$ cat src/rtl/ps2_host_tx_if.sv
// ps2_host_tx_if: command handshake between a requester and the PS/2 host transmitter.
//   txData     [7:0] command byte, sampled when txStart is accepted
//   txStart          request strobe, accepted only while busy=0
//   busy             high from acceptance until done
//   done             one-cycle pulse at transfer end
//   ackErr           valid with done; 1 = device did not acknowledge
//   timeoutErr       valid with done; 1 = watchdog expired
// master = requester side, slave = ps2_host_tx side.
interface ps2_host_tx_if;
  logic [7:0] txData;
  logic       txStart;
  logic       busy;
  logic       done;
  logic       ackErr;
  logic       timeoutErr;

  modport master (
    output txData, txStart,
    input  busy, done, ackErr, timeoutErr
  );

  modport slave (
    input  txData, txStart,
    output busy, done, ackErr, timeoutErr
  );
endinterface

$ cat src/rtl/ps2_host_tx.sv
// ps2_host_tx: PS/2 host-to-device byte transmitter (open-drain line control).
// Sequence: inhibit clock, request-to-send (start bit), 8 data bits LSB first,
// odd parity, stop bit, device acknowledge, wait for bus idle, done pulse.
// Ports:
//   clk        system clock, rising edge
//   rst        synchronous active-high reset
//   bus        ps2_host_tx_if.slave (txData, txStart, busy, done, ackErr, timeoutErr)
//   PS2ClkIn   raw PS/2 clock level (asynchronous)
//   PS2DataIn  raw PS/2 data level (asynchronous)
//   PS2ClkOe   1 = pull PS/2 clock low, 0 = release
//   PS2DataOe  1 = pull PS/2 data low, 0 = release
// Optional feature: define PS2_TX_TIMEOUT_EN to enable the transfer watchdog
// (TIMEOUT_CYCLES). Without it timeoutErr is constant 0 and a silent device
// keeps the block busy until reset.
module ps2_host_tx #(
  parameter int unsigned INHIBIT_CYCLES = 12000,
  parameter int unsigned TIMEOUT_CYCLES = 2000000
) (
  input  logic               clk,
  input  logic               rst,
  ps2_host_tx_if.slave       bus,
  input  logic               PS2ClkIn,
  input  logic               PS2DataIn,
  output logic               PS2ClkOe,
  output logic               PS2DataOe
);

  localparam int unsigned INH_W = (INHIBIT_CYCLES > 1) ? $clog2(INHIBIT_CYCLES) : 1;
  localparam int unsigned BIT_W = 4;
  localparam int unsigned SHF_W = 9;

  typedef enum logic [2:0] {
    IDLE, INHIBIT, REQ, SHIFT, STOP, ACK, RELEASE, FINISH
  } state_t;

  state_t             state;
  logic [INH_W-1:0]   inh_cnt;
  logic [BIT_W-1:0]   bit_cnt;
  logic [SHF_W-1:0]   tx_shift;   // {parity, data}, shifted right as bits go out
  logic               ack_nok;
  logic               clk_s1, clk_s2, clk_s3;
  logic               dat_s1, dat_s2;
  logic               fall;

  // Device falling edge: synchronized clock was 1 last cycle and is 0 now.
  assign fall = clk_s3 & ~clk_s2;

`ifdef PS2_TX_TIMEOUT_EN
  localparam int unsigned WD_W = (TIMEOUT_CYCLES > 1) ? $clog2(TIMEOUT_CYCLES) : 1;
  logic [WD_W-1:0] wdog;
  logic            wd_active;
  assign wd_active = state inside {REQ, SHIFT, STOP, ACK, RELEASE};
`else
  logic unused_timeout_cfg;
  assign unused_timeout_cfg = ^TIMEOUT_CYCLES;
`endif

  // Synchronizers, transfer FSM and registered line/handshake outputs.
  always_ff @(posedge clk) begin
    if (rst) begin
      state          <= IDLE;
      inh_cnt        <= '0;
      bit_cnt        <= '0;
      tx_shift       <= '0;
      ack_nok        <= 1'b0;
      clk_s1         <= 1'b1;
      clk_s2         <= 1'b1;
      clk_s3         <= 1'b1;
      dat_s1         <= 1'b1;
      dat_s2         <= 1'b1;
      PS2ClkOe       <= 1'b0;
      PS2DataOe      <= 1'b0;
      bus.busy       <= 1'b0;
      bus.done       <= 1'b0;
      bus.ackErr     <= 1'b0;
      bus.timeoutErr <= 1'b0;
`ifdef PS2_TX_TIMEOUT_EN
      wdog           <= '0;
`endif
    end else begin
      clk_s1 <= PS2ClkIn;
      clk_s2 <= clk_s1;
      clk_s3 <= clk_s2;
      dat_s1 <= PS2DataIn;
      dat_s2 <= dat_s1;

      // Status flags only carry meaning in the done cycle.
      bus.done       <= 1'b0;
      bus.ackErr     <= 1'b0;
      bus.timeoutErr <= 1'b0;

      case (state)
        IDLE: begin
          if (bus.txStart) begin
            tx_shift  <= {~^bus.txData, bus.txData};
            bit_cnt   <= '0;
            inh_cnt   <= '0;
            ack_nok   <= 1'b0;
            bus.busy  <= 1'b1;
            PS2ClkOe  <= 1'b1;
            PS2DataOe <= 1'b0;
            state     <= INHIBIT;
          end
        end

        // Clock held low; device edges are ignored since the host owns the line.
        INHIBIT: begin
          if (inh_cnt == INH_W'(INHIBIT_CYCLES - 1)) begin
            PS2ClkOe  <= 1'b0;
            PS2DataOe <= 1'b1;
            state     <= REQ;
          end else begin
            inh_cnt <= inh_cnt + 1'b1;
          end
        end

        // First device edge clocks out data bit 0.
        REQ: begin
          if (fall) begin
            PS2DataOe <= ~tx_shift[0];
            tx_shift  <= {1'b0, tx_shift[SHF_W-1:1]};
            bit_cnt   <= BIT_W'(1);
            state     <= SHIFT;
          end
        end

        // Bits 1..7 then parity; bit_cnt==8 is the parity edge.
        SHIFT: begin
          if (fall) begin
            PS2DataOe <= ~tx_shift[0];
            tx_shift  <= {1'b0, tx_shift[SHF_W-1:1]};
            if (bit_cnt == BIT_W'(8)) begin
              state <= STOP;
            end else begin
              bit_cnt <= bit_cnt + 1'b1;
            end
          end
        end

        STOP: begin
          if (fall) begin
            PS2DataOe <= 1'b0;
            state     <= ACK;
          end
        end

        ACK: begin
          if (fall) begin
            ack_nok <= dat_s2;
            state   <= RELEASE;
          end
        end

        RELEASE: begin
          if (clk_s2 && dat_s2) begin
            bus.busy   <= 1'b0;
            bus.done   <= 1'b1;
            bus.ackErr <= ack_nok;
            state      <= FINISH;
          end
        end

        FINISH: begin
          state <= IDLE;
        end

        default: begin
          state <= IDLE;
        end
      endcase

`ifdef PS2_TX_TIMEOUT_EN
      // Watchdog restarts on every device edge; expiry overrides the FSM.
      if (!wd_active || fall) begin
        wdog <= '0;
      end else if (wdog == WD_W'(TIMEOUT_CYCLES - 1)) begin
        wdog           <= '0;
        PS2ClkOe       <= 1'b0;
        PS2DataOe      <= 1'b0;
        bus.busy       <= 1'b0;
        bus.done       <= 1'b1;
        bus.ackErr     <= 1'b0;
        bus.timeoutErr <= 1'b1;
        state          <= FINISH;
      end else begin
        wdog <= wdog + 1'b1;
      end
`endif
    end
  end

endmodule
$ cat src/flat_wrapper.sv
// flat-port wrapper written by rule: the top's interface ports become plain ports
module ps2_host_tx_flat 
#(
  parameter int unsigned INHIBIT_CYCLES = 12000,
  parameter int unsigned TIMEOUT_CYCLES = 2000000
)
  (clk, rst, PS2ClkIn, PS2DataIn, PS2ClkOe, PS2DataOe, bus_txData, bus_txStart, bus_busy, bus_done, bus_ackErr, bus_timeoutErr);
  ps2_host_tx_if bus_i ();
  input  logic clk;
  input  logic rst;
  input  logic PS2ClkIn;
  input  logic PS2DataIn;
  output logic PS2ClkOe;
  output logic PS2DataOe;
  input wire logic [$bits(bus_i.txData)-1:0] bus_txData;
  input wire logic [$bits(bus_i.txStart)-1:0] bus_txStart;
  output wire logic [$bits(bus_i.busy)-1:0] bus_busy;
  output wire logic [$bits(bus_i.done)-1:0] bus_done;
  output wire logic [$bits(bus_i.ackErr)-1:0] bus_ackErr;
  output wire logic [$bits(bus_i.timeoutErr)-1:0] bus_timeoutErr;
  assign bus_i.txData = bus_txData;
  assign bus_i.txStart = bus_txStart;
  assign bus_busy = bus_i.busy;
  assign bus_done = bus_i.done;
  assign bus_ackErr = bus_i.ackErr;
  assign bus_timeoutErr = bus_i.timeoutErr;
  ps2_host_tx #(.INHIBIT_CYCLES(INHIBIT_CYCLES), .TIMEOUT_CYCLES(TIMEOUT_CYCLES)) u_core (.clk(clk), .rst(rst), .bus(bus_i), .PS2ClkIn(PS2ClkIn), .PS2DataIn(PS2DataIn), .PS2ClkOe(PS2ClkOe), .PS2DataOe(PS2DataOe));
endmodule
$ cat config.mk
export PLATFORM = ihp-sg13g2
export DESIGN_NAME = ps2_host_tx_flat
export DESIGN_NICKNAME = d
export VERILOG_FILES = /design/src/rtl/ps2_host_tx_if.sv /design/src/rtl/ps2_host_tx.sv /design/src/flat_wrapper.sv
export SDC_FILE = /design/constraint.sdc
export NUM_CORES = 1
export LEC_CHECK = 0
export ABC_CLOCK_PERIOD_IN_PS = 1330
export BUFFER_PORTS_ARGS = -buffer_cell sg13g2_buf_4
export CORE_MARGIN = 30
export CORE_UTILIZATION = 42
export CTS_BUF_LIST = sg13g2_buf_8
export DETAILED_ROUTE_END_ITERATION = 10
export SYNTH_ARGS = -nofsm -noshare
export SYNTH_HDL_FRONTEND = slang
export SYNTH_SLANG_ARGS = --single-unit
$ cat constraint.sdc
create_clock -name clk -period 1.33 [get_ports clk]
set_input_delay 0.1995 -clock clk [delete_from_list [all_inputs] [get_ports clk]]
set_output_delay 0.1995 -clock clk [all_outputs]
set_load 0.01 [all_outputs]
Word-level counts from Yosys, hierarchy flattened
Cells that the tools add are included.
{"block": "word_totals", "register_bits": 41, "wordCells": 95}
{"block": "op_classes", "bitwise": 5, "n_addsub": 2, "n_reduce_logical": 20, "mux": 33, "n_eq_ne": 20}
{"cell": "2-to-1 mux 14 bit", "count": 2}
{"cell": "case mux 14 bit (2 select lines)", "count": 1}
{"cell": "2-to-1 mux 3 bit", "count": 8}
{"cell": "case mux 3 bit (8 select lines)", "count": 1}
{"cell": "2-to-1 mux 9 bit", "count": 2}
{"cell": "case mux 9 bit (2 select lines)", "count": 1}
{"cell": "2-to-1 mux 4 bit", "count": 4}
{"cell": "inequality test 2 x 1 -> 1 bit (second input constant)", "count": 8}
{"cell": "AND reduction 3 bit", "count": 5}
{"cell": "adder 14 x 1 -> 14 bit (second input constant)", "count": 1}
{"cell": "equality test 14 bit (second input constant)", "count": 1}
{"cell": "equality test 3 bit (second input constant)", "count": 4}
{"cell": "case mux 4 bit (3 select lines)", "count": 1}
{"cell": "AND reduction 5 bit", "count": 2}
{"cell": "2-to-1 mux 1 bit", "count": 9}
{"cell": "AND reduction 8 bit", "count": 1}
{"cell": "nonzero test 2 bit", "count": 4}
{"cell": "XNOR reduction 8 bit", "count": 1}
{"cell": "equality test 3 x 2 -> 1 bit (second input constant)", "count": 2}
{"cell": "inequality test 2 bit (second input constant)", "count": 3}
{"cell": "case mux 1 bit (2 select lines)", "count": 3}
{"cell": "adder 4 x 1 -> 4 bit (second input constant)", "count": 1}
{"cell": "equality test 4 bit (second input constant)", "count": 1}
{"cell": "inverter 1 bit", "count": 4}
{"cell": "9 further kinds", "count": 10}

Logic depth before layout (Yosys ltp)
Gate-level depths: netlist (run 1).
{"block": "depth", "ltp_word": 4, "ltp_mapped": 6}

Worst setup path after synthesis (run 1)
Ideal clock, no wire load.
{"block": "synth_timing", "path_type": "register to register", "start": "register u_core.inh_cnt[0]", "end": "register u_core.state[1]", "stages_incl_launch_ff": 6, "arrival_ns": 1.104, "t_required_ns": 1.208, "synth_period_minus_slack_ns": 1.226, "setup_slack_ns": 0.104, "setup_time_ns": 0.122, "path_cell_list": "dfrbpq_1 nand4_1 nor4_2 a21o_1 and4_1 mux2_1"}
{"block": "synth_via", "elab_chain_cells": 3}
{"element": "start, declared", "line_no": "ps2_host_tx.sv:37", "source": "logic [INH_W-1:0] inh_cnt;"}
{"element": "start signal, assigned", "line_no": "ps2_host_tx.sv:113", "source": "inh_cnt <= inh_cnt + 1'b1;"}
{"element": "equality test 14 bit", "line_no": "ps2_host_tx.sv:108", "source": "if (inh_cnt == INH_W'(INHIBIT_CYCLES - 1)) begin"}
{"element": "inequality test 2 x 1 -> 1 bit (no line)"}
{"element": "AND reduction 8 bit (no line)"}
{"element": "end signal, assigned", "line_no": "ps2_host_tx.sv:102", "source": "state <= INHIBIT;"}
{"element": "end signal, assigned", "line_no": "ps2_host_tx.sv:111", "source": "state <= REQ;"}
{"element": "end signal, assigned", "line_no": "ps2_host_tx.sv:123", "source": "state <= SHIFT;"}
{"element": "end, declared", "line_no": "ps2_host_tx.sv:36", "source": "state_t state;"}
Every way passes these cells.
A chain may end at the register's enable or synchronous reset.

Worst setup path after layout (run 1)
{"block": "layout_timing", "start": "register u_core.inh_cnt[3]", "end": "register u_core.inh_cnt[11]"}
{"block": "layout_via", "elab_chain_cells": 3}
{"element": "adder 14 x 1 -> 14 bit / equality test 14 bit (equally long branches)", "line_no": "ps2_host_tx.sv:113, ps2_host_tx.sv:108"}
{"element": "2-to-1 mux 14 bit / inequality test 2 bit (equally long branches)"}
{"element": "case mux 14 bit (2 select lines) / AND reduction 3 bit (equally long branches)"}
Parallel ways exist; a longest one is shown, timed or not. The select of a mux whose other input is x is not followed.

==> metrics.yaml, run 1 <==
sta:
  max_freq_mhz: 811.7
  post-route-period-util_pct: 92.63
  slew_headroom_pct: 90.90
  whs_ns: 0.2062
  fin_tns_setup_ns: 0
  fanout_violations: 0
  clock_skew_ns: 0.001497
  hold_viol: 0
  maxSlewViolCount: 0
  worstMarginPinSlew_ns: 0.2282
  worst_slack_ns: 0.09806
  setup_viol: 0
  period_needed_ns: 1.232
yosys:
  ys_seq_area_share_pct: 50.99
  synth_top_area_share_pct: 50.99
  synth_area_leaders: "dfrbpq_1 (51%), nor2_1 (5.7%), a21oi_1 (4.6%)"
  synthesis.area_um2: 3939
  synthCells: 235
  yosys.area.top_type: "dfrbpq_1"
  synth.distinct_cells: 33
  yosysWarnings: 1
  ys_ff_latch: 41
  postSynthAreaPerCell_um2: 16.76
die:
  io_pins: 19
  initial_core_util_pct: 43.20
  core_um2: 9117
  tap_cells: 0
  die_area_um2: 24600
  die_h_um: 156.8
  die_x_um: 156.8
  num_rows: 25
placement:
  gp_congestion: 0.4798
  io_buffers: 17
  dpl.hpwl_um: 4871
  place_ws_ns: 0.07908
  place_area_um2: 4581
worst_setup_path:
  crit_path_max_incr_delay_ns: 0.24
  cp_num_buf_inv: 2
  cp.arrival_ns: 1.28
  required_ns: 1.38
  cp-start-kind: "flip-flop"
  end_kind: "flip-flop"
  worst-path-max-fanout: 5
  cp_top_family: "simple AND/OR/NAND/NOR gates"
  cp_slowest_cell: "nor4_2"
  path_cells: "nand4_1, buf_2, nor4_2, buf_1, nand4_1, xor2_1, nor2_2"
  crit_top_cell: "nand4_1"
  reg2reg_slack_ns: 0.1
  path_class: "flip-flop to flip-flop"
final_layout:
  layout_commonest_cell: "tiehi"
  register_area_um2: 2012
  diodes: 0
  area_growth_pct: 23.40
  fill_cells: 536
  layout-drive-gt1-share_pct: 11.66
  fin_util_pct: 53.31
  final_cell_mix: "tiehi (41), dfrbpq_1 (39), nor2_1 (31)"
  design_area_um2: 4861
  multi_input_area_um2: 1776
  fin_nets: 334
global_route:
  grt_pass1_vias: 1796
  groute.usage.overall_pct: 3.732
  use_metal2_pct: 9.674
  metal3_usage_pct: 5.701
  grt_pass1_wl_um: 10320
  grtUsagemetal4_pct: 0
  grt-ovfl-total: 0
  antenna_found_initial: 0
  grt_most_used_layer: "Metal2"
  grt_max_degree: 9
worst_hold_path:
  min_path_type: "input pin to flip-flop"
job:
  maxCapViolCount: 0
status:
  status: "finished, final reports clean"
power:
  ir_worst_vdd_mv: 20.09
  p_leak_nw: 285.8
  powerDensity_nw_per_um2: 629.0
clock_network:
  cts_tree: "built"
  postCtsHoldBufs: 0
  ctsRootBufferMaster: "buf_8"
  cts_buffers: 9
  clk_pin_slew_ns: 0.03
  clock_latency_ns: 0.17
  cts_sinks: 41
  clock_path_buffers: 2
  h-tree-depth: 3
detailed_routing:
  drt-wirelength-per-cell_um: 19.61
  route.detailed.drc: 0
  drt_first_pass_iters: 4
  wl_um: 6392
  drt-initial-drc-count: 71
  viasPerCell: 5.408
  antenna_left: 0
  vias: 1763
-- cells by family after synthesis --
kind of cell	after synthesis	synth area share [%]
muxes	9	4.146
xor gates and xnor gates	15	5.528
buffers and inverters	18	3.547
and+or+nand+nor	111	25.80
other	2	0.3685
AOI/OAI and AO/OA	39	9.624
DFF	41	50.99
-- metrics by stage --
stage                     total power, mW  instances
after detailed placement            2.227        307
after global placement              2.224        307
final                               3.058        326
after global routing                3.182        326
after floorplan                     2.092        275
after CTS                           3.088        323
-- synthesized netlist by cell type (all sizes together) --
master	count
nand2b	7
a21o	4
nand2	13
dfrbpq	41
a221oi	1
a22oi	3
nand3	12
tielo	1
and3	1
or2	5
and2	2
nor4	4
nor2	32
and4	2
xor2	6
nand4	5
tiehi	1
buf	10
xnor2	9
nor2b	9
nand3b	3
o21ai	11
a21oi	20
mux2	9
inv	8
nor3	12
or3	4
-- cell type report --
type                       instances  area share, %
clock buffer                       9          4.367
tie                               42          6.271
timing repair buffer              45          9.742
clock inverter                     7         0.7839
sequential                        41          41.40
multi-input combinational        174          36.54
inverter                           8         0.8959
-- repair_timing --
action / 4_1_cts / 5_1_grt
setup buffers: 0 / 3
endpoints found under the hold margin: 0 / 0
resized for setup: 0 / 4
setup endpoints to repair: 0 / 5
-- registers in the layout, summed over array words and instances (netlist names) --
register and cells:
u_core.inh_cnt 14, u_core.tx_shift 9, u_core.bit_cnt 4, u_core.state 3, u_core.PS2ClkOe 1, u_core.PS2DataOe 1, u_core.ack_nok 1, u_core.bus.ackErr 1
u_core.bus.busy 1, u_core.bus.done 1, u_core.clk_s1 1, u_core.clk_s2 1, u_core.clk_s3 1, u_core.dat_s1 1, u_core.dat_s2 1
-- path summary, 6_finish.rpt --
path | end | startpoint | cells after the start
max reg2reg | u_core.inh_cnt[11]$_SDFFE_PP0P_ | u_core.inh_cnt[3]$_SDFFE_PP0P_ | 7
min reg2reg | u_core.bus.ackErr$_SDFF_PP0_ | u_core.ack_nok$_SDFFE_PP0P_ | 1
min | u_core.dat_s1$_SDFF_PP1_ | PS2DataIn | 2
max | u_core.inh_cnt[11]$_SDFFE_PP0P_ | u_core.inh_cnt[3]$_SDFFE_PP0P_ | 7
-- routing by layer --
layer	wire [µm]	part of all wire [%]
Metal2	3584	56
Metal3	2686	42
Metal5	0	0
Metal4	121	1.9
-- power breakdown --
part / internal, mW / switching (mW)
clock: 0.512 / 0.333
combinational: 0.198 / 0.211
sequential: 1.77 / 0.0363
total: 2.48 / 0.581
Power figures use the tool's default switching activity.
==> run 2, diff against run 1 <==
- ABC_AREA: default -> 1
- CELL_PAD_IN_SITES_DETAIL_PLACEMENT: default -> 1
- CELL_PAD_IN_SITES_GLOBAL_PLACEMENT: default -> 2
- CORE_UTILIZATION: 42 -> 40
- GPL_TIMING_DRIVEN: default -> 0
- PLACE_DENSITY_LB_ADDON: default -> 0.1
==> run 2 against run 1 <==
Compared with the run above:
- wire length rose by 14%
- hold slack got worse by 0.024 ns
- sequential cell count did not move
- non-clock buffer count rose by 7
- area after synthesis fell by 2.2%
- sequential power rose by 14%
- total power rose by 34%
- critical path type unchanged
- largest cell class unchanged
- largest power group unchanged
==> metrics.yaml, run 2 <==
yosys:
  yosysMostFrequentCell: "dfrbpq_1"
  synth_xor_area_share_pct: 2.261
  synth_area_leaders: "dfrbpq_1 (52%), a21oi_1 (8.9%), nand2_1 (6.2%)"
  ys_seq_area_share_pct: 52.14
  yosys.area.top_type: "dfrbpq_1"
  synthCells: 257
  postSynthAreaPerCell_um2: 14.99
  synth_compound_area_share_pct: 15.26
  synth_top_area_share_pct: 52.14
  synth-main-ff-cell: "dfrbpq_1"
  synth.distinct_cells: 29
  yosysWarnings: 1
  ys_ff_latch: 41
  synth_comb_area_leader: "simple AND/OR/NAND/NOR gates"
  synth_mux_area_share_pct: 0
  synthesis.area_um2: 3852
  synthSimpleGateAreaFrac_pct: 23.32
  synth_commonest_cells: "dfrbpq_1 (41), a21oi_1 (38), nand2_1 (33)"
detailed_routing:
  route.detailed.drc: 0
  drt-wirelength-per-cell_um: 20.23
  wl_um: 7263
  vias: 1812
  antenna_left: 0
  drt_first_pass_iters: 4
  drt-initial-drc-count: 96
  viasPerCell: 5.047
die:
  tap_cells: 0
  num_rows: 25
  core_um2: 9208
  die_h_um: 158.1
  initial_core_util_pct: 41.83
  die_area_um2: 25010
  io_pins: 19
  die_x_um: 158.1
final_layout:
  fin_nets: 367
  final_cell_mix: "tiehi (41), a21oi_1 (38), inv_1 (35), dfrbpq_1 (35)"
  largest_register: "u_core.inh_cnt"
  largest_reg_flops: 14
  top_regs: "u_core.inh_cnt (14), u_core.tx_shift (9), u_core.bit_cnt (4)"
  diodes: 0
  area_growth_pct: 27.79
  layout-drive-gt1-share_pct: 16.99
  layout_commonest_cell: "tiehi"
sta:
  worst_slack_ns: 0.07462
  maxSlewViolCount: 0
  setup_viol: 0
  post-route-period-util_pct: 94.39
  clock_skew_ns: 0.003240
  max_freq_mhz: 796.6
  slew_headroom_pct: 91.78
  whs_ns: 0.1818
  worstMarginPinSlew_ns: 0.2061
  hold_viol: 0
  fanout_violations: 0
  period_needed_ns: 1.255
clock_network:
  postCtsHoldBufs: 0
  cts_tree: "built"
  clock_path_buffers: 2
  clk_pin_slew_ns: 0.03
  h-tree-depth: 3
  ctsRootBufferMaster: "buf_8"
  cts_sinks: 41
  cts_buffers: 9
  clock_latency_ns: 0.17
status:
  status: "finished, final reports clean"
worst_hold_path:
  hold_end: "u_core.dat_s1$_SDFF_PP1_"
  worstHoldStart: "PS2DataIn"
  hold_depth: 2
  min_path_type: "input pin to flip-flop"
global_route:
  grt-ovfl-total: 0
  grt_pass1_vias: 1941
  groute.usage.overall_pct: 4.173
  grt_max_degree: 9
  antenna_found_initial: 0
  grt_pass1_wl_um: 11560
placement:
  io_buffers: 17
  dpl.hpwl_um: 5429
  gp_congestion: 0.4855
  place_ws_ns: -0.3647
power:
  power.internal_mw: 2.965
  clockPowerShare_pct: 20.8
  power.switching_mw: 1.142
  powerDensity_nw_per_um2: 834.4
  combPwrFrac_pct: 29.4
  ir_worst_vdd_mv: 7.178
  p_leak_nw: 258.6
  switching_share_pct: 27.81
  pwr-share-seq_pct: 49.8
worst_setup_path:
  cp_top_family: "simple AND/OR/NAND/NOR gates"
  r2r-end: "u_core.state[1]$_SDFFE_PP0P_"
  crit_path_max_incr_delay_ns: 0.19
  required_ns: 1.38
  rr_startpoint: "u_core.inh_cnt[3]$_SDFFE_PP0P_"
  critical_path_depth: 10
  path_class: "flip-flop to flip-flop"
  worst_r2r_path_depth: 10
  cp_slowest_cell: "dfrbpq_2"
  path_cells: "nand3_1, nand2b_1, nor2_1, nand2_2, nand2_2, buf_1, nand2_1, nor2_1, nor2_1, nor3_1"
  cp.arrival_ns: 1.30
  end_kind: "flip-flop"
  worst-path-max-fanout: 6
  cp_num_buf_inv: 1
  crit_top_cell: "nor2_1"
  reg2reg_slack_ns: 0.07
  cp-start-kind: "flip-flop"
job:
  maxCapViolCount: 0
-- run 2: cell count changes after synthesis, moves of 3 or more --
cell	delta
mux2_1	-9
o21ai_1	+10
inv_2	+5
a21oi_1	+18
or3_1	-3
a21o_1	-3
xnor2_1	-6
nor2_1	-8
inv_1	+20
or2_1	-5
nor3_1	-4
xor2_1	-3
nand2_1	+20
-- run 2: worst reg2reg max path: stages (launching register included) --
cell      delay [ns]
dfrbpq_2        0.19
nand3_1         0.11
nand2b_1        0.13
nor2_1          0.10
nand2_2         0.07
nand2_2         0.05
buf_1           0.14
nand2_1         0.12
nor2_1          0.10
nor2_1          0.05
nor3_1          0.07
-- run 2: cell type report --
class,count,area (µm²)
plain buffers,6,67.13
clock buffers,9,212.3
clock inverters,7,38.10
fillers,646,4286
inverters,33,196.0
multi-input cells,175,1613
flip-flops and latches,41,2019
tie cells,42,304.8
repair buffers,46,471.7
-- run 2: worst max-delay path by stage --
stage | from | endpoint | slack (ns)
after floorplan | u_core.state[0]$_SDFFE_PP0P_ | u_core.inh_cnt[10]$_SDFFE_PP0P_ | 0.20
after global placement | u_core.state[0]$_SDFFE_PP0P_ | u_core.tx_shift[6]$_SDFFE_PP0P_ | -0.16
after detailed placement | u_core.state[0]$_SDFFE_PP0P_ | u_core.tx_shift[7]$_SDFFE_PP0P_ | -0.36
after CTS | u_core.state[0]$_SDFFE_PP0P_ | u_core.inh_cnt[10]$_SDFFE_PP0P_ | 0.01
after global routing | u_core.inh_cnt[3]$_SDFFE_PP0P_ | u_core.state[1]$_SDFFE_PP0P_ | -0.04
final | u_core.inh_cnt[3]$_SDFFE_PP0P_ | u_core.state[1]$_SDFFE_PP0P_ | 0.07
-- run 2: power by group through the flow --
| stage | logic (mW) | registers, mW | clock network, mW |
|---|---|---|---|
| after detailed placement | 1.04 | 2.06 | 0 |
| after CTS | 1.15 | 2.05 | 0.881 |
| after global routing | 1.35 | 2.06 | 0.929 |
| final | 1.21 | 2.05 | 0.856 |
| after floorplan | 0.719 | 2.03 | 0 |
| after global placement | 0.991 | 2.05 | 0 |
-- run 2: timing repair --
| item | 4_1_cts | 5_1_grt |
|---|---|---|
| pin swaps | 3 | 9 |
| gates resized for setup | 12 | 15 |
| setup buffers | 5 | 19 |
| setup endpoints to repair | 25 | 25 |
-- run 2: through the flow --
step	instance area (µm²)	instances	utilization, %	setup TNS [ns]	power, mW
floorplan	4142	297	-	0	2.754
global placement	4389	314	47.67	-1.314	3.041
detailed placement	4440	321	48.22	-5.416	3.094
CTS	4766	342	51.76	0	4.083
global route	4922	359	53.46	-0.1341	4.347
finish	4922	359	53.46	0	4.107
-- run 2: metal layers --
metal,GRT usage [%],wire (µm),up-vias
Metal1,-,-,1030
Metal2,10.91,4109,764
Metal3,6.310,3061,18
Metal4,0,92,0
Metal5,0,0,-
-- run 2: cells by family (layout without fill, tap and decap cells) --
family	after synthesis	count (layout)
other	2	42
flip-flops	41	41
AO/OA/AOI/OAI	63	63
XOR/XNOR	6	6
AND/OR/NAND/NOR	106	106
buffers and inverters	39	101
==> run 3, diff against run 2 <==
- ABC_AREA: 1 -> default
- BUFFER_PORTS_ARGS: -buffer_cell sg13g2_buf_4 -> default
- CORE_UTILIZATION: 40 -> 42
- DONT_BUFFER_PORTS: default -> 1
==> run 3 against run 2 <==
Compared with the run above:
- clock power decreased by 0.5%
- sequential share of layout area grew 1.3 points
- count of clock-buffer cells in the layout did not move
- critical path type unchanged
- critical path depth down 2
- setup slack improved by 0.021 ns
- first-iteration DRC count shrank 24%
- wire length fell by 0.26%
- die area decreased by 1.6%
- core utilization down 1.2 points
- clock skew fell by 0.00062 ns
- via count decreased by 3.9%
==> metrics.yaml, run 3 (synthesized netlist as in run 1, its figures left out) <==
sta:
  clock_skew_ns: 0.002618
  rsz0062_at_grt: "true"
  worstMarginPinSlew_ns: 0.3321
  fanout_violations: 0
  maxSlewViolCount: 0
  period_needed_ns: 1.234
  slew_headroom_pct: 86.76
  post-route-period-util_pct: 92.78
  max_freq_mhz: 810.4
  setup_viol: 0
  hold_viol: 0
  worst_slack_ns: 0.09598
die:
  core_um2: 9117
  die_h_um: 156.8
  die_x_um: 156.8
  initial_core_util_pct: 43.20
  tap_cells: 0
  die_area_um2: 24600
  io_pins: 19
  num_rows: 25
final_layout:
  fill_cells: 627
  largest_register: "u_core.inh_cnt"
  largest_reg_flops: 14
  layout-drive-gt1-share_pct: 11.04
  area_growth_pct: 20.91
  fin_nets: 325
  diodes: 0
  fin_util_pct: 52.24
  final_cell_mix: "tiehi (41), dfrbpq_1 (37), nor2_1 (30)"
  layout_commonest_cell: "tiehi"
  top_regs: "u_core.inh_cnt (14), u_core.tx_shift (9), u_core.bit_cnt (4)"
worst_setup_path:
  required_ns: 1.36
  critical_path_depth: 8
  startpoint: "u_core.inh_cnt[2]$_SDFFE_PP0P_"
  cp_top_family: "buffers and inverters"
  rr_startpoint: "u_core.inh_cnt[2]$_SDFFE_PP0P_"
  cp_slowest_cell: "dfrbpq_2"
  cp_num_buf_inv: 4
  worst_r2r_path_depth: 8
  crit_path_max_incr_delay_ns: 0.19
  endpoint: "u_core.inh_cnt[7]$_SDFFE_PP0P_"
  worst-path-max-fanout: 6
  cp-start-kind: "flip-flop"
  r2r-end: "u_core.inh_cnt[7]$_SDFFE_PP0P_"
  reg2reg_slack_ns: 0.1
  crit_top_cell: "buf_4"
  path_class: "flip-flop to flip-flop"
  path_cells: "nand4_1, buf_4, buf_8, nor4_2, buf_4, buf_2, nand3_1, a221oi_1"
  end_kind: "flip-flop"
  cp.arrival_ns: 1.27
global_route:
  antenna_found_initial: 0
  grt_pass1_vias: 1801
  groute.usage.overall_pct: 4.181
  grt_pass1_wl_um: 11360
  grt_max_degree: 9
  grt-ovfl-total: 0
detailed_routing:
  drt_first_pass_iters: 4
  antenna_left: 0
  vias: 1742
  viasPerCell: 5.495
  drt-wirelength-per-cell_um: 22.85
  route.detailed.drc: 0
  wl_um: 7244
  drt-initial-drc-count: 73
clock_network:
  clock_path_buffers: 2
  clock_latency_ns: 0.17
  cts_sinks: 41
  cts_buffers: 9
  ctsRootBufferMaster: "buf_8"
  cts_tree: "built"
  h-tree-depth: 3
  clk_pin_slew_ns: 0.03
  postCtsHoldBufs: 0
job:
  maxCapViolCount: 0
power:
  powerDensity_nw_per_um2: 646.2
  p_leak_nw: 262.6
  ir_worst_vdd_mv: 4.078
placement:
  io_buffers: 0
  dpl.hpwl_um: 5303
  gp_congestion: 0.4769
  place_ws_ns: -0.2061
worst_hold_path:
  min_path_type: "input pin to flip-flop"
status:
  status: "finished, final reports clean"
## run 3: cell count changes in the layout (fill, tap and decap cells not counted), moves of 6 or more
cell | previous run | this run
nor2_1 | 19 | 30
o21ai_1 | 21 | 11
inv_1 | 35 | 14
buf_4 | 19 | 5
nand2_1 | 28 | 12
a21oi_1 | 38 | 20
xnor2_1 | 3 | 9
mux2_1 | 0 | 9
## run 3: worst min-delay path by stage
stage / startpoint / endpoint / slack, ns / cells after the start
floorplan: u_core.ack_nok$_SDFFE_PP0P_ / u_core.bus.ackErr$_SDFF_PP0_ / 0.25 / 1
global placement: u_core.ack_nok$_SDFFE_PP0P_ / u_core.bus.ackErr$_SDFF_PP0_ / 0.26 / 1
detailed placement: u_core.ack_nok$_SDFFE_PP0P_ / u_core.bus.ackErr$_SDFF_PP0_ / 0.26 / 1
CTS: PS2ClkIn / u_core.clk_s1$_SDFF_PP1_ / 0.12 / 1
global route: PS2ClkIn / u_core.clk_s1$_SDFF_PP1_ / 0.12 / 1
finish: PS2ClkIn / u_core.clk_s1$_SDFF_PP1_ / 0.13 / 1
## run 3: through the flow
stage	instance area [µm²]	hold WS, ns	power, mW	std cells	setup TNS (ns)
2_1_floorplan	4229	0.2545	2.092	275	0
3_3_place_gp	4229	0.2645	2.172	275	-1.240
3_5_place_dp	4309	0.2645	2.192	286	-2.513
4_1_cts	4594	0.1210	3.057	305	0
5_1_grt	4763	0.1175	3.199	317	-0.04328
6_report	4763	0.1314	3.078	317	0
## run 3: layout make-up
cell class / instances / area [µm²] / area share (%)
clock inverters: 7 / 38.10 / 0.8000
inverters: 8 / 45.36 / 0.9524
clock buffers: 9 / 212.3 / 4.457
flip-flops and latches: 41 / 2016 / 42.32
multi-input cells: 174 / 1793 / 37.64
repair buffers: 26 / 257.6 / 5.410
plain buffers: 10 / 96.16 / 2.019
tie cells: 42 / 304.8 / 6.400
## run 3: per-layer routing
metal   GRT usage [%]  vias up  routed length, µm
Metal1              -      956                  -
Metal3          6.163       17               2904
Metal5              0        -                  0
Metal4              0        0                 64
Metal2          11.13      769               4276
## run 3: where the power goes
| part | switching, mW | total [mW] | internal [mW] |
|---|---|---|---|
| Clock | 0.339 | 0.852 | 0.513 |
| Sequential | 0.0429 | 1.81 | 1.77 |
| Combinational | 0.218 | 0.416 | 0.197 |
| Total | 0.600 | 3.08 | 2.48 |
## run 3: timing repair
action / in CTS / in global routing
hold endpoints to repair: 0 / 0
setup endpoints to repair: 17 / 26
pin swaps: 3 / 7
gates resized for setup: 2 / 16
setup buffers: 3 / 12
## run 3: worst register-to-register path, stage by stage, from the launching register on
cell and delay [ns]:
dfrbpq_2 0.19, nand4_1 0.11, buf_4 0.11, buf_8 0.08, nor4_2 0.16, buf_4 0.15, buf_2 0.09, nand3_1 0.08
a221oi_1 0.12
